File: src/rtl/dmem_bus_bridge_if.sv
// Word-addressed valid/grant data bus between the MEM-stage bridge (master)
// and the data-memory side (slave).
interface dmem_bus_bridge_if #(
    parameter int XLEN = 32,
    parameter int ALEN = 32
);
    logic            bus_req;
    logic            bus_we;
    logic [ALEN-1:0] bus_addr;
    logic [XLEN-1:0] bus_wdata;
    logic [3:0]      bus_be;
    logic            bus_gnt;
    logic            bus_rvalid;
    logic [XLEN-1:0] bus_rdata;

    modport master (
        output bus_req, bus_we, bus_addr, bus_wdata, bus_be,
        input  bus_gnt, bus_rvalid, bus_rdata
    );

    modport slave (
        input  bus_req, bus_we, bus_addr, bus_wdata, bus_be,
        output bus_gnt, bus_rvalid, bus_rdata
    );
endinterface

File: src/rtl/dmem_bus_bridge.sv
// MEM-stage to valid/grant data-bus bridge: stalls the pipeline per access and returns aligned,
// extended load data. Define DMEM_MISALIGN_CHECK_EN to trap misaligned half/word accesses.
module dmem_bus_bridge #(
    parameter int XLEN        = 32,
    parameter int ALEN        = 32,
    parameter int BUS_TIMEOUT = 16
) (
    input  logic                 clk,
    input  logic                 rst_n,
    input  logic [ALEN-1:0]      dmem_addr,
    input  logic [XLEN-1:0]      dmem_wdata,
    input  logic                 dmem_we,
    input  logic                 dmem_re,
    input  logic [3:0]           dmem_be,
    input  logic [2:0]           dmem_funct3,
    output logic                 mem_stall,
    output logic [XLEN-1:0]      load_data,
    output logic                 load_valid,
    output logic                 bus_err,
    output logic                 misalign_err,
    dmem_bus_bridge_if.master    bus
);

    typedef enum logic [1:0] {IDLE, REQ, WAIT_R, DONE} state_t;

    localparam int            CW       = (BUS_TIMEOUT > 1) ? $clog2(BUS_TIMEOUT) : 1;
    localparam logic [CW-1:0] CNT_LAST = CW'((BUS_TIMEOUT > 0) ? BUS_TIMEOUT - 1 : 0);
    localparam bit            TO_EN    = (BUS_TIMEOUT > 0);

    state_t          state_q, state_d;
    logic [ALEN-1:0] addr_q, addr_d;
    logic [2:0]      funct3_q, funct3_d;
    logic [3:0]      be_q, be_d;
    logic            we_q, we_d;
    logic [XLEN-1:0] wdata_q, wdata_d;
    logic [CW-1:0]   cnt_q, cnt_d;
    logic [XLEN-1:0] load_data_q, load_data_d;
    logic            load_valid_q, load_valid_d;
    logic            bus_err_q, bus_err_d;
    logic            bus_req_c;
    logic            timed_out;

    // Store data is replicated across lanes so the slave can pick any byte/half lane by be.
    function automatic logic [XLEN-1:0] replicate(input logic [XLEN-1:0] w, input logic [1:0] size);
        logic [XLEN-1:0] r;
        case (size)
            2'b00:   r = {(XLEN/8){w[7:0]}};
            2'b01:   r = {(XLEN/16){w[15:0]}};
            default: r = w;
        endcase
        return r;
    endfunction

    function automatic logic [XLEN-1:0] extract(input logic [XLEN-1:0] rd, input logic [2:0] f3,
                                                input logic [1:0] off);
        logic [7:0]      b;
        logic [15:0]     h;
        logic [XLEN-1:0] r;
        b = rd[{off, 3'b000} +: 8];
        h = rd[{off[1], 4'b0000} +: 16];
        case (f3)
            3'b000:  r = {{(XLEN-8){b[7]}}, b};
            3'b001:  r = {{(XLEN-16){h[15]}}, h};
            3'b100:  r = {{(XLEN-8){1'b0}}, b};
            3'b101:  r = {{(XLEN-16){1'b0}}, h};
            default: r = rd;
        endcase
        return r;
    endfunction

    assign timed_out = TO_EN && (cnt_q == CNT_LAST);

`ifdef DMEM_MISALIGN_CHECK_EN
    logic misalign_err_q, misalign_err_d;
    logic misaligned;
    assign misaligned = ((dmem_funct3[1:0] == 2'b01) && dmem_addr[0]) ||
                        ((dmem_funct3[1:0] == 2'b10) && (dmem_addr[1:0] != 2'b00));
    assign misalign_err = misalign_err_q;
`else
    assign misalign_err = 1'b0;
`endif

    always_comb begin
        state_d      = state_q;
        addr_d       = addr_q;
        funct3_d     = funct3_q;
        be_d         = be_q;
        we_d         = we_q;
        wdata_d      = wdata_q;
        cnt_d        = cnt_q;
        load_data_d  = load_data_q;
        load_valid_d = 1'b0;
        bus_err_d    = 1'b0;
        mem_stall    = 1'b0;
        bus_req_c    = 1'b0;
`ifdef DMEM_MISALIGN_CHECK_EN
        misalign_err_d = 1'b0;
`endif
        case (state_q)
            IDLE: begin
                if (dmem_we || dmem_re) begin
                    mem_stall = 1'b1;
                    addr_d    = dmem_addr;
                    funct3_d  = dmem_funct3;
                    be_d      = dmem_be;
                    we_d      = dmem_we;
                    wdata_d   = replicate(dmem_wdata, dmem_funct3[1:0]);
                    cnt_d     = '0;
`ifdef DMEM_MISALIGN_CHECK_EN
                    if (misaligned) begin
                        state_d        = DONE;
                        misalign_err_d = 1'b1;
                        if (!dmem_we) load_data_d = '0;
                    end else begin
                        state_d = REQ;
                    end
`else
                    state_d = REQ;
`endif
                end
            end
            REQ: begin
                mem_stall = 1'b1;
                bus_req_c = 1'b1;
                if (bus.bus_gnt) begin
                    cnt_d = '0;
                    if (we_q) begin
                        state_d = DONE;
                    end else if (bus.bus_rvalid) begin
                        load_data_d  = extract(bus.bus_rdata, funct3_q, addr_q[1:0]);
                        load_valid_d = 1'b1;
                        state_d      = DONE;
                    end else begin
                        state_d = WAIT_R;
                    end
                end else if (timed_out) begin
                    state_d     = DONE;
                    bus_err_d   = 1'b1;
                    load_data_d = '0;
                end else begin
                    cnt_d = cnt_q + 1'b1;
                end
            end
            WAIT_R: begin
                mem_stall = 1'b1;
                if (bus.bus_rvalid) begin
                    load_data_d  = extract(bus.bus_rdata, funct3_q, addr_q[1:0]);
                    load_valid_d = 1'b1;
                    state_d      = DONE;
                end else if (timed_out) begin
                    state_d     = DONE;
                    bus_err_d   = 1'b1;
                    load_data_d = '0;
                end else begin
                    cnt_d = cnt_q + 1'b1;
                end
            end
            DONE: begin
                // Pipeline advances this cycle; its next request is taken from IDLE.
                state_d = IDLE;
            end
            default: state_d = IDLE;
        endcase
    end

    always_ff @(posedge clk or negedge rst_n) begin
        if (!rst_n) begin
            state_q      <= IDLE;
            addr_q       <= '0;
            funct3_q     <= '0;
            be_q         <= '0;
            we_q         <= 1'b0;
            wdata_q      <= '0;
            cnt_q        <= '0;
            load_data_q  <= '0;
            load_valid_q <= 1'b0;
            bus_err_q    <= 1'b0;
        end else begin
            state_q      <= state_d;
            addr_q       <= addr_d;
            funct3_q     <= funct3_d;
            be_q         <= be_d;
            we_q         <= we_d;
            wdata_q      <= wdata_d;
            cnt_q        <= cnt_d;
            load_data_q  <= load_data_d;
            load_valid_q <= load_valid_d;
            bus_err_q    <= bus_err_d;
        end
    end

`ifdef DMEM_MISALIGN_CHECK_EN
    always_ff @(posedge clk or negedge rst_n) begin
        if (!rst_n) misalign_err_q <= 1'b0;
        else        misalign_err_q <= misalign_err_d;
    end
`endif

    assign bus.bus_req   = bus_req_c;
    assign bus.bus_we    = we_q;
    assign bus.bus_addr  = {addr_q[ALEN-1:2], 2'b00};
    assign bus.bus_wdata = wdata_q;
    assign bus.bus_be    = be_q;

    assign load_data  = load_data_q;
    assign load_valid = load_valid_q;
    assign bus_err    = bus_err_q;

endmodule

File: src/flat_wrapper.sv
// flat-port wrapper written by rule: the top's interface ports become plain ports
module dmem_bus_bridge_flat 
#(
    parameter int XLEN        = 32,
    parameter int ALEN        = 32,
    parameter int BUS_TIMEOUT = 16
)
  (clk, rst_n, dmem_addr, dmem_wdata, dmem_we, dmem_re, dmem_be, dmem_funct3, mem_stall, load_data, load_valid, bus_err, misalign_err, bus_bus_req, bus_bus_we, bus_bus_addr, bus_bus_wdata, bus_bus_be, bus_bus_gnt, bus_bus_rvalid, bus_bus_rdata);
  dmem_bus_bridge_if #(.XLEN(XLEN), .ALEN(ALEN)) bus_i ();
  input  logic clk;
  input  logic rst_n;
  input  logic [ALEN-1:0] dmem_addr;
  input  logic [XLEN-1:0] dmem_wdata;
  input  logic dmem_we;
  input  logic dmem_re;
  input  logic [3:0] dmem_be;
  input  logic [2:0] dmem_funct3;
  output logic mem_stall;
  output logic [XLEN-1:0] load_data;
  output logic load_valid;
  output logic bus_err;
  output logic misalign_err;
  output wire logic [$bits(bus_i.bus_req)-1:0] bus_bus_req;
  output wire logic [$bits(bus_i.bus_we)-1:0] bus_bus_we;
  output wire logic [$bits(bus_i.bus_addr)-1:0] bus_bus_addr;
  output wire logic [$bits(bus_i.bus_wdata)-1:0] bus_bus_wdata;
  output wire logic [$bits(bus_i.bus_be)-1:0] bus_bus_be;
  input wire logic [$bits(bus_i.bus_gnt)-1:0] bus_bus_gnt;
  input wire logic [$bits(bus_i.bus_rvalid)-1:0] bus_bus_rvalid;
  input wire logic [$bits(bus_i.bus_rdata)-1:0] bus_bus_rdata;
  assign bus_bus_req = bus_i.bus_req;
  assign bus_bus_we = bus_i.bus_we;
  assign bus_bus_addr = bus_i.bus_addr;
  assign bus_bus_wdata = bus_i.bus_wdata;
  assign bus_bus_be = bus_i.bus_be;
  assign bus_i.bus_gnt = bus_bus_gnt;
  assign bus_i.bus_rvalid = bus_bus_rvalid;
  assign bus_i.bus_rdata = bus_bus_rdata;
  dmem_bus_bridge #(.XLEN(XLEN), .ALEN(ALEN), .BUS_TIMEOUT(BUS_TIMEOUT)) u_core (.clk(clk), .rst_n(rst_n), .dmem_addr(dmem_addr), .dmem_wdata(dmem_wdata), .dmem_we(dmem_we), .dmem_re(dmem_re), .dmem_be(dmem_be), .dmem_funct3(dmem_funct3), .mem_stall(mem_stall), .load_data(load_data), .load_valid(load_valid), .bus_err(bus_err), .misalign_err(misalign_err), .bus(bus_i));
endmodule
File: config.mk
export PLATFORM = asap7
export DESIGN_NAME = dmem_bus_bridge_flat
export DESIGN_NICKNAME = d
export VERILOG_FILES = /design/src/rtl/dmem_bus_bridge_if.sv /design/src/rtl/dmem_bus_bridge.sv /design/src/flat_wrapper.sv
export SDC_FILE = /design/constraint.sdc
export NUM_CORES = 1
export LEC_CHECK = 0
export BUFFER_PORTS_ARGS = -buffer_cell BUFx4_ASAP7_75t_R
export CORE_UTILIZATION = 53
export CORNER = BC
export CTS_CLUSTER_DIAMETER = 8
export CTS_CLUSTER_SIZE = 30
export DETAILED_ROUTE_END_ITERATION = 6
export PLACE_DENSITY = 0.8
export SKIP_LAST_GASP = 1
export SYNTH_ARGS = -nofsm -noshare
export SYNTH_HDL_FRONTEND = slang
export SYNTH_SLANG_ARGS = --single-unit
File: constraint.sdc
# times in ps, capacitances in fF
create_clock -name clk -period 205 [get_ports clk]
set_input_delay 41 -clock clk [delete_from_list [all_inputs] [get_ports clk]]
set_output_delay 41 -clock clk [all_outputs]
set_load 2 [all_outputs]
==> run summary, run 1 <==
Status -> finished, violations left
Failing checks -> negative hold slack, negative setup slack
Root buf cell -> BUFx4
RSZ-0062 raised after global routing -> yes
Skew-Pair Late Insertion Delay -> 50 ps
MaxCap Viol Count -> 0
Hold buffers post-CTS -> 0
PnR worst setup slack -> -0.994 ps
CP max FO -> 2
Pwr dens -> 39800 nW/um2
WL/cell -> 1.98 um
Crit path kind -> flop to primary output
Synth top area cells -> DFFASRHQNx1 48%, AO21x1 8.3%, AND2x2 6.8%, INVx1 6.7%, BUFx2 5.5%
CTS tree -> done
Dpl cells -> 1024
Pins Over Slew Limit -> 0
Pre-antenna DRT Iters -> 3
VDD IR max -> 0.00827 V
CTS buffer count -> 9
Total gr overflow -> 0
Main flop type after synthesis -> DFFASRHQNx1
Lkg Pwr -> 58.5 nW
Area share of the largest cell type after synthesis -> 48.2%
Unique masters post-synth -> 30
Top-count cell post-synth -> INVx1
Startpoint types -> flop
GRT Total Usage -> 11.5%
Layout area overhead -> 32.4%
Clk sinks -> 112
Final Net Count -> 1056
Crit Reg-Reg Endpoint -> u_core.load_data[28]
Iter 0 DRT Violations -> 180
Max clock buf depth -> 2
Routed Antenna Nets -> 0
Hold Fails Final Rpt -> 7
Die Y -> 14.9 um
Worst slew pin tran -> 110 ps
Die X -> 14.9 um
CP Capture Type -> primary output
DRT M2 WL -> 655 um
Hold Slack -> -3.13 ps
DRC -> 0
Period minus WS final -> 206 ps
R2r worst-path depth -> 5
Cell Area, Synth -> 88.1 um2
Antenna cells -> 0
FF+latch count, synth -> 112
DR vias/cell -> 6.56
CTS HTree Levels -> 3
Core footprint -> 163 um2
First-pass GRT wire length -> 3310 um
Share of cells above drive strength 1 -> 41.1%
Detail Route M3 WL -> 1020 um
Wire length on M4 -> 283 um
Largest net degree at the start of global routing -> 46
Required @ worst endpoint -> 164 ps
I/O pins -> 215
Yosys warnings -> 1
Synth Instances -> 653
Initial Util -> 54.0%
Hpwl dp -> 1660 um
Final setup vio count -> 1
Reg2reg start -> u_core.addr_q[1]
Slew headroom -> 65.5%
Worst-path clk slew -> 23 ps
Setup TNS -> -0.994 ps
Via Count -> 6866
Routed WL -> 2070 um
Fin crit share -> 100%
Register-to-Register Setup Slack -> 8 ps
PortBufs -> 211
Full die area -> 222 um2
FMAX -> 4.85 GHz
Pre-CTS setup slack -> 6.70 ps
Top cell type by total area after synthesis -> DFFASRHQNx1
Fraction of registers with async set/reset -> 100%
Sequential area share after synthesis -> 48.2%
Pwr Total -> 4.64 mW
Layout Cells excl Fill -> 1046
GPL Wtd Cong -> 0.576
WP data arrival -> 165 ps
Number of global-route vias before repair -> 6634
Post-synth top cells -> 135 x INVx1, 112 x DFFASRHQNx1, 84 x AO21x1
# fillers -> 870
Row count -> 47
Clock skew -> 3.21 ps
Avg Inst Size Synth -> 0.135 um2
HP Class -> primary input to async pin
[timing repair]
item                       CTS  global route
pin swaps                    1             1
hold endpoints to repair     0             0
setup buffers                5             1
gates resized for setup      2             1
setup endpoints to repair    2             7
[cell usage in the layout, fill, tap and decap left out, types with 2 or more instances in the layout]
cell type / instances
AOI22x1: 9
DFFASRHQNx1: 112
INVx4: 2
OA21x2: 18
OAI22x1: 25
NAND2x1: 19
OR4x1: 3
TIELOx1: 3
INVx1: 135
BUFx4: 219
BUFx2: 2
AO222x2: 8
AND4x1: 5
AOI21x1: 14
OAI21x1: 11
AND3x1: 5
TIEHIx1: 112
OR2x2: 8
OA22x2: 3
BUFx6f: 8
AO21x1: 84
AO32x1: 6
AND2x2: 68
OR3x1: 11
NOR2x1: 4
BUFx3: 20
INVx2: 3
OA211x2: 27
[kinds of logic (layout without fill, tap and decap cells)]
kind of cell / count (synthesis) / after routing / share of synthesized area, %
buffers and inverters: 207 / 393 / 12.8
other: 2 / 115 / 0.0993
AO/OA/AOI/OAI: 207 / 207 / 26.2
flip-flops: 112 / 112 / 48.2
AND/OR/NAND/NOR: 125 / 125 / 12.7
[metal layers]
metal | part of all wire, % | vias to the layer above | GRT usage, %
M1 | - | 2569 | -
M2 | 32 | 3644 | 23.3
M3 | 49 | 533 | 22.9
M4 | 14 | 120 | 5.80
M5 | 5.6 | 0 | 4.49
M6 | 0 | 0 | 0
M7 | 0 | - | 0
[registers in the layout, summed over array words and instances (netlist names)]
name / cells
u_core.addr_q: 32
u_core.bus.bus_wdata: 32
u_core.load_data: 32
u_core.bus.bus_be: 4
u_core.cnt_q: 4
u_core.funct3_q: 3
u_core.state_q: 2
u_core.bus.bus_we: 1
u_core.bus_err: 1
u_core.load_valid: 1
[layout make-up]
| type | instances | area, um2 | share of cell area [%] |
|---|---|---|---|
| Clock inverter | 4 | 0.350 | 0.300 |
| Tap cell | 94 | 2.74 | 2.35 |
| Clock buffer | 12 | 1.24 | 1.06 |
| Inverter | 138 | 6.08 | 5.21 |
| Tie cell | 115 | 5.03 | 4.31 |
| Multi-Input combinational cell | 332 | 34.2 | 29.4 |
| Timing Repair Buffer | 239 | 24.5 | 21.0 |
| Sequential cell | 112 | 42.5 | 36.4 |
[how the worst max path moves through the flow]
stage | from | to | slack, ps | cells after the start
4_1_cts | u_core.state_q[1] | mem_stall | -0.8 | 4
5_1_grt | u_core.state_q[0] | mem_stall | -7 | 4
3_5_place_dp | u_core.state_q[0] | u_core.load_data[18] | 7 | 6
6_report | u_core.state_q[0] | mem_stall | -1 | 4
2_1_floorplan | u_core.state_q[1] | u_core.load_data[20] | 14 | 6
3_3_place_gp | u_core.state_q[0] | u_core.load_data[17] | 12 | 6
[through the flow]
step / utilization (%) / area (um2) / hold WS (ps)
5_1_grt: 71.5 / 117 / 1.38
3_3_place_gp: 70.2 / 114 / 38.2
4_1_cts: 71.4 / 116 / 2.21
3_5_place_dp: 70.2 / 114 / 38.1
2_1_floorplan: - / 93.0 / 24.1
6_report: 71.5 / 117 / -3.13
[report_power, final]
group          internal, mW  switching (mW)  leakage [nW]
combinational          1.41            1.27          44.5
sequential             1.33           0.209          12.8
clock                 0.153           0.273          1.19
total                  2.89            1.75          58.5
[critical path: stages (launching register included)]
cell and delay, ps:
DFFASRHQNx1 49, INVx2 8, OR4x1 29, OA21x2 16
BUFx6f 12
Note: power is estimated with default switching activity, not from simulation.
==> run 2, diff against run 1 <==
--- a/config.mk
+++ b/config.mk
@@ -5,7 +5,9 @@
 export SDC_FILE = /design/constraint.sdc
 export NUM_CORES = 1
 export LEC_CHECK = 0
+export ABC_CLOCK_PERIOD_IN_PS = 205
 export BUFFER_PORTS_ARGS = -buffer_cell BUFx4_ASAP7_75t_R
+export CORE_ASPECT_RATIO = 0.8
 export CORE_UTILIZATION = 53
 export CORNER = BC
 export CTS_CLUSTER_DIAMETER = 8
==> run 2 against run 1 <==
Net effect:
- the run now ends clean
- clock skew increased by 1.0 ps
- flip-flop and latch count did not move
- die area rose by 0.14%
- global-route usage about the same
- design area up 0.60%
- via count about the same
- clock power rose by 8.7%
- combinational power about the same
- routed wire length about the same
- critical endpoint unchanged
- highest routed layer unchanged
==> run summary, run 2 (same netlist as run 1, synthesis figures left out) <==
Register-to-Register Setup Slack -> 4 ps (-4 ps)
Layout area overhead -> 33.2%
Routed Antenna Nets -> 0 (unchanged)
Commonest cells after routing, fill and taps aside -> 219 x BUFx4, 135 x INVx1, 112 x DFFASRHQNx1, 112 x TIEHIx1, 84 x AO21x1
# fillers -> 849 (-2.4%)
Final setup vio count -> 0 (-1)
CTS tree -> done
Worst hold stages -> 2
Number of global-route vias before repair -> 6510 (-1.9%)
Period minus WS final -> 204 ps (-1.53 ps)
Lkg Pwr -> 59.3 nW (+1.5%)
Die Y -> 13.5 um (-9.1%)
First-pass GRT wire length -> 3240 um (-2.2%)
Pwr dens -> 40000 nW/um2 (+0.44%)
Crit-path slowest cell -> DFFASRHQNx1
MaxCap Viol Count -> 0 (unchanged)
Commonest non-fill, non-tap cell in the layout -> BUFx4
Layout Cells excl Fill -> 1042 (-0.38%)
Pins Over Slew Limit -> 0 (unchanged)
Final Net Count -> 1062 (+0.57%)
VDD IR max -> 0.0150 V (+81%)
Storage cell area -> 42.5 um2 (unchanged)
Pwr Total -> 4.69 mW (+1.0%)
PortBufs -> 211 (unchanged)
Endpoint, Worst Hold -> u_core.funct3_q[2]
Worst-path clk slew -> 24 ps (about the same)
Largest stage delay on the critical path -> 48 ps (about the same)
I/O pins -> 215 (unchanged)
Via Count -> 6870 (+0.058%)
Largest net degree at the start of global routing -> 50 (+8.7%)
Dpl cells -> 1019 (-0.49%)
Share of cells above drive strength 1 -> 41.4% (+0.37 points)
Pre-antenna DRT Iters -> 4 (+1)
Full die area -> 222 um2 (+0.14%)
Hpwl dp -> 1670 um (+0.82%)
Worst path bufs/invs -> 2 (unchanged)
Setup TNS -> 0 ps (+0.994 ps)
Slew headroom -> 67.0% (+1.5 points)
Reg2reg start -> u_core.state_q[0]
Core footprint -> 163 um2 (-0.13%)
DR vias/cell -> 6.59 (+0.44%)
Routed WL -> 2070 um (about the same)
Hold Slack -> 6.32 ps (+9.45 ps)
CP Capture Type -> primary output
Area taken by multi-input logic gates -> 34.2 um2 (unchanged)
FMAX -> 4.89 GHz (+0.75%)
Clock skew -> 4.21 ps (+1.01 ps)
Worst slew pin tran -> 106 ps (-4.80 ps)
HP Class -> primary input to flop
Row count -> 42 (-11%)
Status -> finished, final reports clean
HP Start -> dmem_funct3[2]
CP delay by family, top -> flip-flops
Crit path kind -> flop to primary output
Max clock buf depth -> 2 (unchanged)
Fin crit share -> 99.7% (-0.75 points)
Die X -> 16.4 um (+10%)
WL/cell -> 1.99 um (+0.29%)
Initial Util -> 54.1% (+0.068 points)
Required @ worst endpoint -> 164 ps (about the same)
Root buf cell -> BUFx4
GRT Total Usage -> 11.4% (-0.024 points)
Hold Fails Final Rpt -> 0 (-7)
CTS buffer count -> 9 (unchanged)
Iter 0 DRT Violations -> 213 (+18%)
GPL Wtd Cong -> 0.586 (+1.8%)
R2r worst-path depth -> 6 (+1)
WP data arrival -> 163 ps (-2 ps)
Critical-path cell list -> INVx2, OR4x1, OA21x2, BUFx6f
Skew-Pair Late Insertion Delay -> 51 ps (about the same)
CTS HTree Levels -> 3 (unchanged)
RSZ-0062 raised after global routing -> yes
Clk sinks -> 112 (unchanged)
CP max FO -> 2 (unchanged)
Crit Reg-Reg Endpoint -> u_core.addr_q[6]
Antenna cells -> 0 (unchanged)
Total gr overflow -> 0 (unchanged)
DRC -> 0 (unchanged)
Startpoint types -> flop
==> run 2: worst max-delay path by stage <==
| stage | start | end | slack, ps | depth (start not counted) |
|---|---|---|---|---|
| floorplan | u_core.state_q[1] | u_core.load_data[20] | 14 | 6 |
| global placement | u_core.state_q[0] | u_core.bus.bus_wdata[1] | 15 | 5 |
| detailed placement | u_core.state_q[0] | u_core.load_data[21] | 11 | 6 |
| CTS | u_core.state_q[1] | mem_stall | -1 | 4 |
| global route | u_core.state_q[0] | mem_stall | -4 | 4 |
| finish | u_core.state_q[0] | mem_stall | 0.5 | 4 |
==> run 2: metal layers <==
layer	up-vias	share of wire (%)	track usage, %	wire length [um]
M7	-	0	0	0
M1	2581	-	-	-
M2	3592	34	26.3	704
M3	569	47	21.8	965
M4	128	14	5.05	296
M6	0	0	0	0
M5	0	5.0	3.49	104
==> run 2: final cells by class <==
| class | count | share of cell area [%] |
|---|---|---|
| Sequential cell | 112 | 36.2 |
| Clock buffer | 11 | 1.13 |
| Multi-Input combinational cell | 332 | 29.2 |
| Clock inverter | 5 | 0.559 |
| Tie cell | 115 | 4.29 |
| Inverter | 138 | 5.18 |
| Timing Repair Buffer | 245 | 21.4 |
| Tap cell | 84 | 2.09 |
==> run 2: per-stage QoR <==
step | util [%] | instance area (um2) | setup slack [ps]
after floorplan | - | 93.0 | 13.5
after global placement | 70.4 | 115 | 14.5
after detailed placement | 70.4 | 115 | 10.5
after CTS | 71.9 | 117 | -1.13
after global routing | 72.0 | 117 | -3.86
final | 72.0 | 117 | 0.535
==> run 2: report_power, final <==
| group | total, mW | internal (mW) | switching [mW] |
|---|---|---|---|
| clock | 0.463 | 0.178 | 0.284 |
| combinational | 2.69 | 1.42 | 1.26 |
| sequential | 1.54 | 1.33 | 0.214 |
==> run 2: what timing repair did <==
action,in CTS,in global routing
endpoints found under the hold margin,0,4
gates resized for setup,2,0
hold buffers,0,1
setup buffers,5,1
pin swaps,1,1
endpoints found under the setup margin,2,1
==> run 3, diff against run 2 <==
--- a/config.mk
+++ b/config.mk
@@ -8,12 +8,12 @@
 export ABC_CLOCK_PERIOD_IN_PS = 205
 export BUFFER_PORTS_ARGS = -buffer_cell BUFx4_ASAP7_75t_R
 export CORE_ASPECT_RATIO = 0.8
-export CORE_UTILIZATION = 53
+export CORE_UTILIZATION = 49
 export CORNER = BC
 export CTS_CLUSTER_DIAMETER = 8
 export CTS_CLUSTER_SIZE = 30
 export DETAILED_ROUTE_END_ITERATION = 6
-export PLACE_DENSITY = 0.8
+export PLACE_DENSITY = 0.75
 export SKIP_LAST_GASP = 1
 export SYNTH_ARGS = -nofsm -noshare
 export SYNTH_HDL_FRONTEND = slang
==> run 3 against run 2 <==
Net effect:
- total power is 0.80% lower
- routed wire length rose by 1.5%
- hold slack worse by 2.6 ps
- core utilization decreased by 6.4 points
- maximum frequency grew 1.6%
- non-clock buffer count down 3
- via count up 1.3%
- die area grew 7.0%
- clock power is 7.1% lower
==> run summary, run 3 (same netlist as run 1, synthesis figures left out) <==
CP Capture Type -> primary output
Period minus WS final -> 201 ps (-3.31 ps)
MaxCap Viol Count -> 0 (unchanged)
Pre-antenna DRT Iters -> 4 (unchanged)
Initial Util -> 49.6% (-4.5 points)
Crit Reg-Reg Endpoint -> u_core.load_data[16]
WL/cell -> 2.02 um (+1.5%)
Register-to-Register Setup Slack -> 11 ps (+7 ps)
Full die area -> 238 um2 (+7.0%)
Hpwl dp -> 1660 um (-0.54%)
Total gr overflow -> 0 (unchanged)
Final Net Count -> 1059 (-0.28%)
HP Class -> primary input to async pin
Required @ worst endpoint -> 164 ps (about the same)
Crit path kind -> flop to primary output
R2r worst-path depth -> 5 (-1)
Skew-Pair Late Insertion Delay -> 50 ps (about the same)
DR vias/cell -> 6.68 (+1.3%)
Routed Antenna Nets -> 0 (unchanged)
Startpoint types -> flop
Commonest cells after routing, fill and taps aside -> 219 x BUFx4, 135 x INVx1, 112 x DFFASRHQNx1, 112 x TIEHIx1, 84 x AO21x1
Setup TNS -> 0 ps (unchanged)
Routed WL -> 2100 um (+1.5%)
Share of cells above drive strength 1 -> 41.2% (-0.25 points)
Lkg Pwr -> 58.7 nW (-1.1%)
Final setup vio count -> 0 (unchanged)
Die Y -> 14.0 um (+3.4%)
Worst-path clk slew -> 22 ps (about the same)
VDD IR max -> 0.0102 V (-32%)
Core footprint -> 178 um2 (+9.1%)
Iter 0 DRT Violations -> 121 (-43%)
CTS buffer count -> 9 (unchanged)
RSZ-0062 raised after global routing -> yes
Hold Fails Final Rpt -> 0 (unchanged)
GRT Total Usage -> 10.9% (-0.57 points)
Antenna cells -> 0 (unchanged)
Largest net degree at the start of global routing -> 38 (-24%)
Layout area overhead -> 32.5%
Row count -> 44 (+4.8%)
PnR worst setup slack -> 3.84 ps (+3.31 ps)
Status -> finished, final reports clean
I/O pins -> 215 (unchanged)
GPL Wtd Cong -> 0.573 (-2.3%)
CTS HTree Levels -> 3 (unchanged)
Number of global-route vias before repair -> 6602 (+1.4%)
Slew headroom -> 70.6% (+3.6 points)
Worst slew pin tran -> 94.2 ps (-11.5 ps)
Pins Over Slew Limit -> 0 (unchanged)
WP data arrival -> 160 ps (-3 ps)
Commonest non-fill, non-tap cell in the layout -> BUFx4
FMAX -> 4.97 GHz (+1.6%)
CTS tree -> done
First-pass GRT wire length -> 3310 um (+2.2%)
Max clock buf depth -> 2 (unchanged)
Pre-CTS setup slack -> 10.4 ps (-0.0918 ps)
Die X -> 17.0 um (+3.5%)
DRC -> 0 (unchanged)
CP max FO -> 2 (unchanged)
Via Count -> 6959 (+1.3%)
Clk sinks -> 112 (unchanged)
# fillers -> 908 (+6.9%)
Pwr dens -> 39900 nW/um2 (-0.26%)
Root buf cell -> BUFx4
PortBufs -> 211 (unchanged)
Reg2reg start -> u_core.addr_q[0]
Clock skew -> 3.09 ps (-1.13 ps)
Fin crit share -> 98.1% (-1.6 points)
[run 3: cell types whose count changed in the layout (fill, tap and decap cells not counted)]
cell | before | now
BUFx12 | 1 | 0
BUFx6f | 10 | 8
BUFx3 | 24 | 23
BUFx8 | 1 | 2
CKINVDCx5p33 | 1 | 0
[run 3: worst max-delay path by stage]
stage,from,to,slack [ps]
detailed placement,u_core.state_q[0],u_core.load_data[13],10
floorplan,u_core.state_q[1],u_core.load_data[20],14
global route,u_core.state_q[1],mem_stall,-3
finish,u_core.state_q[1],mem_stall,4
global placement,u_core.state_q[0],u_core.load_data[10],12
CTS,u_core.state_q[1],mem_stall,-0.08
[run 3: per-stage QoR]
step / hold WS, ps / cells / util, % / area [um2] / power (mW)
after floorplan: 24.1 / 766 / - / 93.0 / 3.41
final: 3.72 / 1042 / 65.7 / 117 / 4.65
after global routing: 4.04 / 1042 / 65.7 / 117 / 4.81
after detailed placement: 38.4 / 1021 / 64.4 / 115 / 4.22
after global placement: 38.2 / 1021 / 64.4 / 115 / 4.19
after CTS: 5.59 / 1041 / 65.6 / 117 / 4.66
[run 3: report_power, final]
| part | total, mW | switching (mW) | leakage (nW) | internal, mW |
|---|---|---|---|---|
| clock | 0.430 | 0.268 | 1.23 | 0.162 |
| combinational | 2.69 | 1.27 | 44.7 | 1.42 |
| sequential | 1.53 | 0.208 | 12.8 | 1.33 |
[run 3: what timing repair did]
| action | in CTS | in global routing |
|---|---|---|
| hold endpoints to repair | 4 | 0 |
| setup buffers | 4 | 1 |
| hold buffers | 1 | 0 |
| setup endpoints to repair | 2 | 1 |
| pin swaps | 1 | 1 |
| cloned | 0 | 0 |
| resized for setup | 2 | 0 |
[run 3: worst max-delay path: stages, from the launching register on]
cell and delay (ps):
DFFASRHQNx1 49, INVx2 8, OR4x1 26, OA21x2 15
BUFx6f 12
[run 3: cell type report]
| class | instances | area (um2) | area share, % |
|---|---|---|---|
| clock buffer | 11 | 1.27 | 1.09 |
| clock inverter | 4 | 0.335 | 0.287 |
| inverter | 138 | 6.08 | 5.21 |
| multi-input combinational | 332 | 34.2 | 29.4 |
| sequential | 112 | 42.5 | 36.4 |
| tap | 88 | 2.57 | 2.20 |
| tie | 115 | 5.03 | 4.31 |
| timing repair buffer | 242 | 24.7 | 21.2 |
[run 3: layer usage]
| layer | track usage [%] | wire [um] | up-vias |
|---|---|---|---|
| M7 | 0 | 0 | - |
| M6 | 0 | 0 | 0 |
| M5 | 3.34 | 116 | 0 |
| M4 | 5.55 | 300 | 125 |
| M3 | 20.5 | 957 | 522 |
| M2 | 24.4 | 729 | 3738 |
| M1 | - | - | 2574 |
